==> src/rtl/hazard_controller.sv <==
// hazard_controller: load-use, branch and mul/div stall/flush sequencing; HAZARD_PERF_EN adds stall/flush counters
module hazard_controller #(
  parameter int TIMEOUT_CYCLES = 64,
  parameter int CNT_W = 8
) (
  input  logic        clk,
  input  logic        reset,
  input  logic [4:0]  rs1D,
  input  logic [4:0]  rs2D,
  input  logic [4:0]  rdE,
  input  logic        ResultSrcE0,
  input  logic        PCSrcE,
  input  logic        mdStartE,
  input  logic        mdDone,
  output logic        StallF,
  output logic        StallD,
  output logic        StallE,
  output logic        FlushD,
  output logic        FlushE,
  output logic        FlushM,
  output logic        mdGo,
  output logic        mdError,
  output logic [31:0] stallCount,
  output logic [31:0] flushCount
);
  typedef enum logic {RUN, MD_BUSY} state_t;
  state_t state_q, state_d;
  logic [CNT_W-1:0] cnt_q, cnt_d;
  logic md_error_q, md_error_d;
  logic busy, timeout, lw_stall, md_hold, branch_flush;
  assign busy = state_q == MD_BUSY;
  assign timeout = cnt_q == CNT_W'(TIMEOUT_CYCLES - 1);
  assign mdError = md_error_q;
  // hazard detection and stall/flush decode; mul/div hold dominates load-use, which dominates branch flush
  always_comb begin
    lw_stall = ResultSrcE0 && rdE != 5'd0 && (rdE == rs1D || rdE == rs2D);
    mdGo = !busy && mdStartE && !md_error_q;
    md_hold = mdGo || (busy && !mdDone && !timeout);
    branch_flush = PCSrcE && !busy && !mdGo;
    StallF = md_hold || lw_stall;
    StallD = md_hold || lw_stall;
    StallE = md_hold;
    FlushM = md_hold;
    FlushE = (lw_stall && !md_hold) || branch_flush;
    FlushD = branch_flush;
  end
  // mul/div sequencing: done beats a coincident timeout, an unanswered timeout latches the error
  always_comb begin
    state_d = mdGo ? MD_BUSY : (busy && (mdDone || timeout)) ? RUN : state_q;
    cnt_d = mdGo ? '0 : busy ? cnt_q + 1'b1 : cnt_q;
    md_error_d = md_error_q || (busy && timeout && !mdDone);
  end
  // state register
  always_ff @(posedge clk) begin
    if (reset) begin
      state_q <= RUN;
      cnt_q <= '0;
      md_error_q <= 1'b0;
    end else begin
      state_q <= state_d;
      cnt_q <= cnt_d;
      md_error_q <= md_error_d;
    end
  end
`ifdef HAZARD_PERF_EN
  logic [31:0] stall_count_q, stall_count_d, flush_count_q, flush_count_d;
  // perf counters wrap naturally at 2^32
  always_comb begin
    stall_count_d = stall_count_q + {31'd0, StallF};
    flush_count_d = flush_count_q + {31'd0, FlushD || FlushE};
  end
  // perf counter registers
  always_ff @(posedge clk) begin
    if (reset) begin
      stall_count_q <= '0;
      flush_count_q <= '0;
    end else begin
      stall_count_q <= stall_count_d;
      flush_count_q <= flush_count_d;
    end
  end
  assign stallCount = stall_count_q;
  assign flushCount = flush_count_q;
`else
  assign stallCount = '0;
  assign flushCount = '0;
`endif
endmodule

==> config.mk <==
export PLATFORM = ihp-sg13g2
export DESIGN_NAME = hazard_controller
export DESIGN_NICKNAME = d
export VERILOG_FILES = /design/src/rtl/hazard_controller.sv
export SDC_FILE = /design/constraint.sdc
export NUM_CORES = 1
export LEC_CHECK = 0
export BUFFER_PORTS_ARGS = -buffer_cell sg13g2_buf_2
export CORE_AREA = 20 20 96 99
export DETAILED_ROUTE_END_ITERATION = 12
export DIE_AREA = 0 0 116 119
export PLACE_DENSITY_LB_ADDON = 0.1
export SLEW_MARGIN = 15
export SYNTH_ARGS = -nofsm -noshare
export SYNTH_HDL_FRONTEND = slang
export SYNTH_SLANG_ARGS = --single-unit
==> constraint.sdc <==
create_clock -name clk -period 1.14 [get_ports clk]
set_clock_uncertainty 0.1 [all_clocks]
set_input_delay 0.171 -clock clk [delete_from_list [all_inputs] [get_ports clk]]
set_output_delay 0.171 -clock clk [all_outputs]
set_load 0.02 [all_outputs]
# [Yosys cells after proc, flatten, opt, wreduce, memory -nomap -nowiden]
# Cells that the tools add are included.
[classes] add_sub_neg=1 n_reduce_logical=27 n_eq_ne=3 n_mux=2
[ops] op="1-bit logical AND" n=12
[ops] op="5-bit equality test" n=2
[ops] op="8-bit by 1-bit adder with 8-bit output, second input constant" n=1
[ops] op="8-bit by 6-bit equality test with 1-bit output, second input constant" n=1
[ops] op="1-bit logical NOT" n=6
[ops] op="1-bit logical OR" n=6
[ops] op="5-bit nonzero test" n=1
[ops] op="1-bit two-way mux" n=2
[ops] op="2-bit nonzero test" n=1
[ops] op="2-bit OR reduction" n=1
[totals] ff_bits=10 elab_cells=36 inputBits=21

# [Longest topological paths before layout]
# Gate-level depths: netlist (run 1).
[depth] word_depth=7 depth_mapped=5

# [Worst setup path after synthesis (run 1)]
# Ideal clock, no wire load.
[synth_timing] kind="register to output" startpoint="reg cnt_q[2]" endpoint="out StallF" required_time_ns=0.869 arrival_ns=0.933 path_slack_ns=-0.064 n_path_buf=1 path_stages_with_launch=6 path_cell_list="dfrbpq_1 and4_2 nand4_1 a21oi_1 o21ai_1 buf_1"
[synth_between] elab_chain_cells=5
[synth_rtl] item="from (decl)" line="28" rtl="logic [CNT_W-1:0] cnt_q, cnt_d;"
[synth_rtl] item="from (signal assigned)" line="61" rtl="cnt_q <= cnt_d;"
[synth_rtl] item="8-bit by 6-bit equality test with 1-bit output" line="32" rtl="assign timeout = cnt_q == CNT_W'(TIMEOUT_CYCLES - 1);"
[synth_rtl] item="1-bit logical NOT" line="38" rtl="md_hold = mdGo || (busy && !mdDone && !timeout);"
[synth_rtl] item="1-bit logical AND" line="38"
[synth_rtl] item="1-bit logical OR" line="38"
[synth_rtl] item="1-bit logical OR"
[synth_rtl] item="to (decl)" line="15" rtl="output logic StallF,"
# Every way passes these cells.

# [Final worst setup path (run 1)]
[layout_timing] startpoint="reg cnt_q[4]" endpoint="out FlushE"
[layout_between] elab_chain_cells=7
[layout_rtl] item="8-bit by 6-bit equality test with 1-bit output" line="32"
[layout_rtl] item="1-bit logical NOT" line="38"
[layout_rtl] item="1-bit logical AND" line="38"
[layout_rtl] item="1-bit logical OR" line="38"
[layout_rtl] item="1-bit logical NOT" line="44" rtl="FlushE = (lw_stall && !md_hold) || branch_flush;"
[layout_rtl] item="1-bit logical AND" line="44"
[layout_rtl] item="1-bit logical OR" line="44"
[layout_rtl] item="to (decl)" line="19" rtl="output logic FlushE,"
# Every way passes these cells.

==> flow_summary.json, run 1 <==
{
  "grt_pass1_vias": 832,
  "finalInstanceArea_sq_mm": 0.00212,
  "rsz0062_at_grt": "true",
  "finalCritPeriodShare_pct": 111,
  "hp-class": "input pin to register",
  "wl_um": 3920,
  "clkTransAtPathRegs_ns": 0.04,
  "fmax_ghz": 0.790,
  "numCtsBuffers": 3,
  "drtAntennaViolNets": 0,
  "rows": 20,
  "die_w_um": 116,
  "ys_seq_elements": 10,
  "core_sq_mm": 0.00573,
  "synth_compound_area_share_pct": 4.99,
  "routed-wl-metal4_um": 12,
  "synth-seq-area-share_pct": 29.3,
  "grt_overflow": 0,
  "yosysWarnings": 1,
  "synth_xor_area_share_pct": 15.6,
  "timing.rr.start": "cnt_q[4]$_SDFFE_PP0P_",
  "critPathKind": "register to output pin",
  "cellLeakagePower_uw": 0.228,
  "fin_nets": 213,
  "path_max_fanout": 3,
  "hold_depth": 2,
  "drv_fanout": 0,
  "synthCells": 145,
  "slew_headroom_pct": 91.2,
  "num_antenna_cells": 0,
  "ioPinCount": 93,
  "cts_tree": "built",
  "status": "finished, violations left",
  "cp_common_cell": "o21ai_1",
  "tightest_slew_ns": 0.221,
  "cts_sinks": 10,
  "slowest_stage": "and4_2",
  "insertion_delay_ns": 0.17,
  "well_tap_count": 0,
  "violations": "setup timing",
  "min-delay-start": "reset",
  "avgSynthCellArea_sq_um": 11.5,
  "p_total_uw": 885,
  "cellPowerDensity_mw_per_mm2": 417,
  "cp.required_ns": 0.87,
  "setup_viol": 5,
  "cts-root-buf": "buf_4",
  "route.detailed.drc": 0,
  "grt_antenna_before_repair": 0,
  "drive_above_1_share_pct": 19.9,
  "dpl_cell_area_sq_mm": 0.00201,
  "setup_slack_ns": -0.126,
  "metal3WireLength_um": 1870,
  "globalplace.congestion": 0.572,
  "drv_slew": 0,
  "end_kind": "output pin",
  "vias": 715,
  "synth.area.mux_share_pct": 0,
  "crit_arrival_ns": 0.99,
  "grt_usage_pct": 3.81,
  "worstPathCellList": "and4_2 -> and4_1 -> o21ai_1 -> o21ai_1 -> buf_2",
  "place_hpwl_um": 3590,
  "cts.path.max_buffers": 2,
  "regToRegSetupSlack_ns": 0.05,
  "dieArea_sq_mm": 0.0138,
  "fillers": 399,
  "numPortBuffers": 28,
  "htreeDepth": 1,
  "seqCellArea_sq_um": 494,
  "maxCapViolations": 0,
  "grt_max_degree": 9,
  "finalCriticalPeriod_ns": 1.27,
  "initial_utilization_pct": 29.1,
  "drtPass1Iterations": 4,
  "startpoint_type": "register",
  "multi_input_area_sq_um": 646,
  "vdd_ir_drop_max_v": 0.00220,
  "yosys.area_share.simple_pct": 17.5,
  "drtIter0Drc": 14,
  "post-route-util_pct": 37.0,
  "synth_cell_types": 25,
  "grt_pass1_wl_um": 5600,
  "reg2regPathDepth": 6,
  "cp-startpoint": "cnt_q[4]$_SDFFE_PP0P_",
  "wl_per_cell_um": 20.5,
  "cp_slowest_stage_delay_ns": 0.20,
  "hold_viol": 0,
  "area_growth_pct": 27.0,
  "routed_via_density": 3.74,
  "metal2_length_um": 2040,
  "synth_comb_area_leader": "buffers and inverters",
  "die_h_um": 119,
  "syn_area_sq_mm": 0.00167
}
## cell type report
cell class / instances / area share [%]
clock buffer: 4 / 2.39
inverter: 6 / 1.79
multi-input combinational: 59 / 30.4
sequential: 10 / 23.2
tie: 74 / 25.3
timing repair buffer: 38 / 16.8
## Yosys cell counts
cell type	n	area, sq um
buf_2	2	18.1
xor2_1	14	203
nand4_1	3	32.7
and4_1	1	14.5
nand3_1	3	27.2
nor3_1	2	18.1
and4_2	1	16.3
nor4_1	1	10.9
tiehi	1	7.26
nor2_1	13	94.3
o21ai_1	3	27.2
buf_1	66	479
nand2b_1	2	18.1
xnor2_1	4	58.1
a21o_1	1	12.7
inv_1	6	32.7
nand2_1	2	14.5
tielo	1	7.26
a22oi_1	1	10.8
nor2b_1	3	27.2
a21oi_1	2	18.1
dfrbpq_1	10	490
a221oi_1	1	14.5
or2_1	1	9.07
and2_1	1	9.07
## critical path, delay by kind of cell, from the launching register on
family | cells | cell delay, ns
buf+inv | 1 | 0.12
flops | 1 | 0.18
simple gates | 2 | 0.36
compound gates | 2 | 0.16
## layout by cell type (no fill, tap or decap), drive strengths merged, types with 2 or more instances in the layout
| master | synthesis | layout |
|---|---|---|
| nand4 | 3 | 3 |
| tiehi | 1 | 10 |
| dfrbpq | 10 | 10 |
| and4 | 2 | 2 |
| nor2b | 3 | 3 |
| nor3 | 2 | 2 |
| inv | 6 | 6 |
| nor2 | 13 | 13 |
| nand2 | 2 | 2 |
| nand2b | 2 | 2 |
| xnor2 | 4 | 4 |
| tielo | 1 | 64 |
| buf | 68 | 42 |
| a21oi | 2 | 2 |
| xor2 | 14 | 14 |
| o21ai | 3 | 3 |
| nand3 | 3 | 3 |
## routing by layer
metal	global-route usage, %	vias to the layer above	share of wire (%)
Metal5	0	-	0
Metal2	9.08	297	52
Metal1	-	416	-
Metal3	6.49	2	48
Metal4	0	0	0.31
## through the flow
stage / setup TNS [ns] / hold slack (ns) / setup slack (ns) / cells
after detailed placement: -0.0604 / 0.203 / -0.0306 / 184
final: -0.552 / 0.0310 / -0.126 / 191
after floorplan: -0.0331 / 0.127 / -0.0331 / 217
after global placement: -0.0716 / 0.212 / -0.0360 / 184
after global routing: -0.970 / 0.0265 / -0.206 / 191
after CTS: -0.687 / 0.0285 / -0.165 / 190
## where the power goes
group	internal (uW)	switching (uW)
clock	106	78.5
combinational	63.6	154
sequential	480	3.51
## path summary, 6_finish.rpt
path,end
setup / recovery,FlushE
hold / removal,busy$_SDFFE_PP0P_
setup reg to reg,cnt_q[7]$_SDFFE_PP0P_
hold reg to reg,mdError$_SDFF_PP0_
## flip-flops by register name, summed over array words and instances (netlist names)
signal / cells
cnt_q: 8
busy: 1
mdError: 1
## kinds of logic (layout without fill, tap and decap cells)
kind of cell	after synthesis	in the layout
AOI/OAI and AO/OA	8	8
xor gates and xnor gates	18	18
buffers and inverters	74	48
DFF	10	10
other	2	74
and+or+nand+nor	33	33
## repair_timing
item,in CTS,in global routing
pin swaps,5,3
setup buffers,2,1
gates resized for setup,4,1
setup endpoints to repair,5,6
hold buffers,0,0
Power figures use the tool's default switching activity.
==> inputs of run 2 (changes only) <==
--- a/config.mk
+++ b/config.mk
@@ -8,6 +8,8 @@
 export BUFFER_PORTS_ARGS = -buffer_cell sg13g2_buf_2
-export CORE_AREA = 20 20 96 99
+export CELL_PAD_IN_SITES_DETAIL_PLACEMENT = 0
+export CELL_PAD_IN_SITES_GLOBAL_PLACEMENT = 1
+export CORE_AREA = 20 20 102 105
 export DETAILED_ROUTE_END_ITERATION = 12
-export DIE_AREA = 0 0 116 119
-export PLACE_DENSITY_LB_ADDON = 0.1
+export DIE_AREA = 0 0 122 125
+export PLACE_DENSITY_LB_ADDON = 0.12
 export SLEW_MARGIN = 15
==> constraint.sdc (replaced) <==
create_clock -name clk -period 1.14 [get_ports clk]
set_clock_uncertainty 0.1 [all_clocks]
set_input_delay 0.114 -clock clk [delete_from_list [all_inputs] [get_ports clk]]
set_output_delay 0.114 -clock clk [all_outputs]
set_load 0.02 [all_outputs]
==> run 2 against run 1 <==
Compared with the run above: the flow still finishes with violations (setup timing); critical path depth did not move; total power barely moved; register-to-register slack improved by 0.02 ns.
==> flow_summary.json, run 2 (synthesis results as in run 1) <==
{
  "fillers": 451,
  "drive_above_1_share_pct": 19.4,
  "num_antenna_cells": 0,
  "ioPinCount": 93,
  "drtAntennaViolNets": 0,
  "vdd_ir_drop_max_v": 0.00515,
  "p_comb_share_pct": 24.9,
  "htreeDepth": 1,
  "route.detailed.drc": 0,
  "drtPass1Iterations": 4,
  "place_hpwl_um": 3870,
  "finalInstanceArea_sq_mm": 0.00212,
  "grt_max_degree": 9,
  "routed_via_density": 3.59,
  "fmax_ghz": 0.829,
  "insertion_delay_ns": 0.17,
  "final_common_cell": "tielo",
  "violations": "setup timing",
  "slew_headroom_pct": 91.6,
  "grt_pass1_vias": 764,
  "finalCritPeriodShare_pct": 106,
  "tightest_slew_ns": 0.211,
  "fin_nets": 213,
  "power.switching_uw": 233,
  "dieArea_sq_mm": 0.0153,
  "status": "finished, violations left",
  "cts_sinks": 10,
  "core_sq_mm": 0.00648,
  "grt_overflow": 0,
  "cts_tree": "built",
  "maxCapViolations": 0,
  "die_w_um": 122,
  "drv_fanout": 0,
  "cp.required_ns": 0.93,
  "rsz0062_at_grt": "true",
  "wl_per_cell_um": 22.2,
  "largest_reg_flops": 8,
  "multi_input_area_sq_um": 642,
  "globalplace.congestion": 0.537,
  "numPortBuffers": 28,
  "clkTransAtPathRegs_ns": 0.04,
  "cellPowerDensity_mw_per_mm2": 417,
  "vias": 686,
  "critPathKind": "register to output pin",
  "setup_slack_ns": -0.0666,
  "tns_ns": -0.188,
  "seqPwrFrac_pct": 54.6,
  "setup_viol": 5,
  "finalCriticalPeriod_ns": 1.21,
  "clkPwrFrac_pct": 20.5,
  "wl_um": 4230,
  "well_tap_count": 0,
  "cts.path.max_buffers": 2,
  "initial_utilization_pct": 25.8,
  "seqCellArea_sq_um": 495,
  "path_max_fanout": 3,
  "metal3WireLength_um": 1930,
  "cts-root-buf": "buf_4",
  "grt_usage_pct": 3.53,
  "rows": 21,
  "p_total_uw": 885,
  "area_growth_pct": 27.1,
  "metal2_length_um": 2290,
  "crit_arrival_ns": 0.99,
  "routed-wl-metal4_um": 9,
  "startpoint_type": "register",
  "internal_power_uw": 651,
  "drv_slew": 0,
  "swShare_pct": 26.4,
  "cellLeakagePower_uw": 0.275,
  "regMostFlops": "cnt_q",
  "die_h_um": 125,
  "numCtsBuffers": 3,
  "dpl_cell_area_sq_mm": 0.00198,
  "hold_viol": 0,
  "grt_pass1_wl_um": 5710,
  "drtIter0Drc": 20,
  "end_kind": "output pin",
  "hp-class": "input pin to register",
  "final_cell_mix": "tielo, buf_2, xor2_1",
  "grt_antenna_before_repair": 0
}
run 2: worst max-delay path, stage by stage (launching register included):
cell and delay (ns):
dfrbpq_2 0.19, and4_2 0.19, and4_1 0.16, o21ai_1 0.07, o21ai_1 0.09, buf_2 0.12
run 2: path summary, 6_finish.rpt:
path / slack (ns) / to / depth (start not counted) / startpoint
max: -0.07 / FlushE / 5 / cnt_q[4]$_SDFFE_PP0P_
min reg2reg: 0.23 / mdError$_SDFF_PP0_ / 2 / mdError$_SDFF_PP0_
min: 0.11 / mdError$_SDFF_PP0_ / 4 / mdDone
max reg2reg: 0.07 / busy$_SDFFE_PP0P_ / 7 / cnt_q[4]$_SDFFE_PP0P_
run 2: final cells by class:
type | count | area share, %
tie cells | 74 | 25.3
flip-flops and latches | 10 | 23.3
multi-input cells | 59 | 30.2
clock buffers | 4 | 2.39
repair buffers | 38 | 17.2
inverters | 6 | 1.62
run 2: power groups by stage:
stage / Clock, uW / Sequential, uW / Combinational, uW
2_1_floorplan: 0 / 488 / 187
3_3_place_gp: 0 / 489 / 193
3_5_place_dp: 0 / 489 / 193
4_1_cts: 192 / 483 / 208
5_1_grt: 207 / 483 / 241
6_report: 181 / 484 / 220
run 2: metrics by stage:
stage / hold slack [ns] / util [%] / worst slack (ns) / instances
after global routing: 0.123 / 32.8 / -0.145 / 191
final: 0.107 / 32.8 / -0.0666 / 191
after detailed placement: 0.153 / 30.6 / 0.0553 / 181
after global placement: 0.148 / 30.6 / 0.0679 / 181
after floorplan: 0.0699 / - / 0.00737 / 217
after CTS: 0.0963 / 32.7 / -0.0848 / 190
run 2: timing repair:
item                                   4_1_cts  5_1_grt
hold buffers                                 1        0
setup endpoints to repair                    5        5
pin swaps                                    3        0
endpoints found under the hold margin        2        0
gates resized for setup                      6        0
setup buffers                                4        1
run 2: per-layer routing:
metal	track usage, %	part of all wire [%]	vias up
Metal5	0	0	-
Metal1	-	-	417
Metal4	0	0.21	0
Metal2	9.21	54	267
Metal3	5.30	46	2
==> inputs of run 3 (changes only) <==
CORE_AREA = 24 24 106 109   (was 20 20 102 105)
DIE_AREA = 0 0 130 133   (was 0 0 122 125)
==> run 3 against run 2 <==
Compared with the run above: the run still ends with setup timing unresolved; die area rose by 13%; clock power barely moved; utilization rose by 0.17 points; worst hold slack got worse by 0.0067 ns; first-iteration DRC count fell by 5.0%; register-to-register slack improved by 0.05 ns; sequential share of layout area fell by 0.29 points; worst setup slack improved by 0.0072 ns; critical path depth did not move.
==> flow_summary.json, run 3 (synthesis results as in run 1) <==
{
  "crit_arrival_ns": 0.99,
  "finalCriticalPeriod_ns": 1.20,
  "final_cell_mix": "tielo, buf_2, xor2_1",
  "dp_cells": 182,
  "finalCritPeriodShare_pct": 105,
  "cellLeakagePower_uw": 0.276,
  "regToRegSetupSlack_ns": 0.12,
  "grt_pass1_vias": 839,
  "drv_fanout": 0,
  "core_sq_mm": 0.00648,
  "dp_slack_ns": 0.0659,
  "min-delay-start": "mdDone",
  "multi_input_area_sq_um": 642,
  "cts_tree": "built",
  "drtIter0Drc": 19,
  "fin_nets": 215,
  "drive_above_1_share_pct": 18.1,
  "route.detailed.drc": 0,
  "maxCapViolations": 0,
  "rows": 21,
  "slew_headroom_pct": 91.0,
  "reg2regPathDepth": 6,
  "ioPinCount": 93,
  "hold_viol": 0,
  "routed_via_density": 3.85,
  "r2r-end": "busy$_SDFFE_PP0P_",
  "min_to": "mdError$_SDFF_PP0_",
  "setup_viol": 5,
  "rsz0062_at_grt": "true",
  "grt_antenna_before_repair": 0,
  "path_max_fanout": 3,
  "worstPathCellList": "and4_2 -> nand4_1 -> a21oi_2 -> o21ai_1 -> buf_2",
  "cts_sinks": 10,
  "startpoint_type": "register",
  "drv_slew": 0,
  "end_kind": "output pin",
  "globalplace.congestion": 0.578,
  "fmax_ghz": 0.834,
  "grt_pass1_wl_um": 6440,
  "cts-root-buf": "buf_4",
  "timing.rr.start": "cnt_q[4]$_SDFFE_PP0P_",
  "drtPass1Iterations": 3,
  "fillers": 443,
  "hold_depth": 4,
  "cellPowerDensity_mw_per_mm2": 415,
  "largest_reg_flops": 8,
  "vdd_ir_drop_max_v": 0.00359,
  "wl_per_cell_um": 23.8,
  "numCtsBuffers": 3,
  "grt_max_degree": 9,
  "dieArea_sq_mm": 0.0173,
  "die_h_um": 133,
  "final_common_cell": "tielo",
  "crit_family": "simple AND/OR/NAND/NOR gates",
  "slowest_stage": "and4_2",
  "grt_overflow": 0,
  "regMostFlops": "cnt_q",
  "initial_utilization_pct": 25.8,
  "grt_usage_pct": 3.44,
  "vias": 743,
  "clkTransAtPathRegs_ns": 0.04,
  "seqCellArea_sq_um": 492,
  "cp.depth": 5,
  "setup_slack_ns": -0.0594,
  "htreeDepth": 1,
  "wl_um": 4590,
  "well_tap_count": 0,
  "cts.path.max_buffers": 2,
  "place_hpwl_um": 4200,
  "area_growth_pct": 27.8,
  "num_antenna_cells": 0,
  "violations": "setup timing",
  "critPathKind": "register to output pin",
  "numPortBuffers": 28,
  "tightest_slew_ns": 0.226,
  "status": "finished, violations left",
  "hp-class": "input pin to register",
  "cp.required_ns": 0.93,
  "drtAntennaViolNets": 0,
  "die_w_um": 130,
  "fin_cells": 193,
  "cp_slowest_stage_delay_ns": 0.20,
  "insertion_delay_ns": 0.17,
  "path_buf_inv": 1
}
## run 3: cell type report
class / instances / area share (%)
multi-input cells: 59 / 30.1
tie cells: 74 / 25.1
flip-flops and latches: 10 / 23.0
repair buffers: 40 / 17.8
clock buffers: 4 / 2.38
inverters: 6 / 1.61
## run 3: power breakdown
part / internal [uW] / total (uW) / switching, uW
Sequential: 480 / 483 / 3.45
Combinational: 64.0 / 223 / 159
Clock: 106 / 181 / 74.2
## run 3: layer usage
metal	track usage [%]	wire length, um
Metal4	0	0
Metal2	8.33	2440
Metal3	5.72	2150
Metal5	0	0
## run 3: worst min-delay path, delay by kind of cell
family                 cells  cell delay, ns
buffers and inverters      1            0.06
AO/OA/AOI/OAI              1            0.08
AND/OR/NAND/NOR            2            0.08
## run 3: through the flow
| stage | TNS (ns) | util, % | hold slack (ns) | instance area, sq um | power, uW |
|---|---|---|---|---|---|
| finish | -0.192 | 33.0 | 0.100 | 2140 | 887 |
| global route | -0.553 | 33.0 | 0.117 | 2140 | 932 |
| CTS | -0.274 | 32.9 | 0.0994 | 2130 | 883 |
| detailed placement | 0 | 30.7 | 0.154 | 1990 | 682 |
| global placement | 0 | 30.7 | 0.149 | 1990 | 682 |
| floorplan | 0 | - | 0.0699 | 2200 | 675 |
## run 3: repair_timing
| item | CTS | global route |
|---|---|---|
| hold buffers | 1 | 0 |
| setup buffers | 5 | 1 |
| endpoints found under the setup margin | 5 | 5 |
| pin swaps | 2 | 1 |
| resized for setup | 4 | 0 |
| endpoints found under the hold margin | 2 | 0 |
## run 3: worst max-delay path by stage
stage / startpoint / endpoint / slack [ns]
after floorplan: mdError$_SDFF_PP0_ / StallF / 0.007
after global placement: cnt_q[1]$_SDFFE_PP0P_ / FlushE / 0.07
after detailed placement: cnt_q[1]$_SDFFE_PP0P_ / StallD / 0.07
after CTS: cnt_q[3]$_SDFFE_PP0P_ / FlushE / -0.08
after global routing: cnt_q[4]$_SDFFE_PP0P_ / FlushE / -0.14
final: cnt_q[4]$_SDFFE_PP0P_ / StallF / -0.06
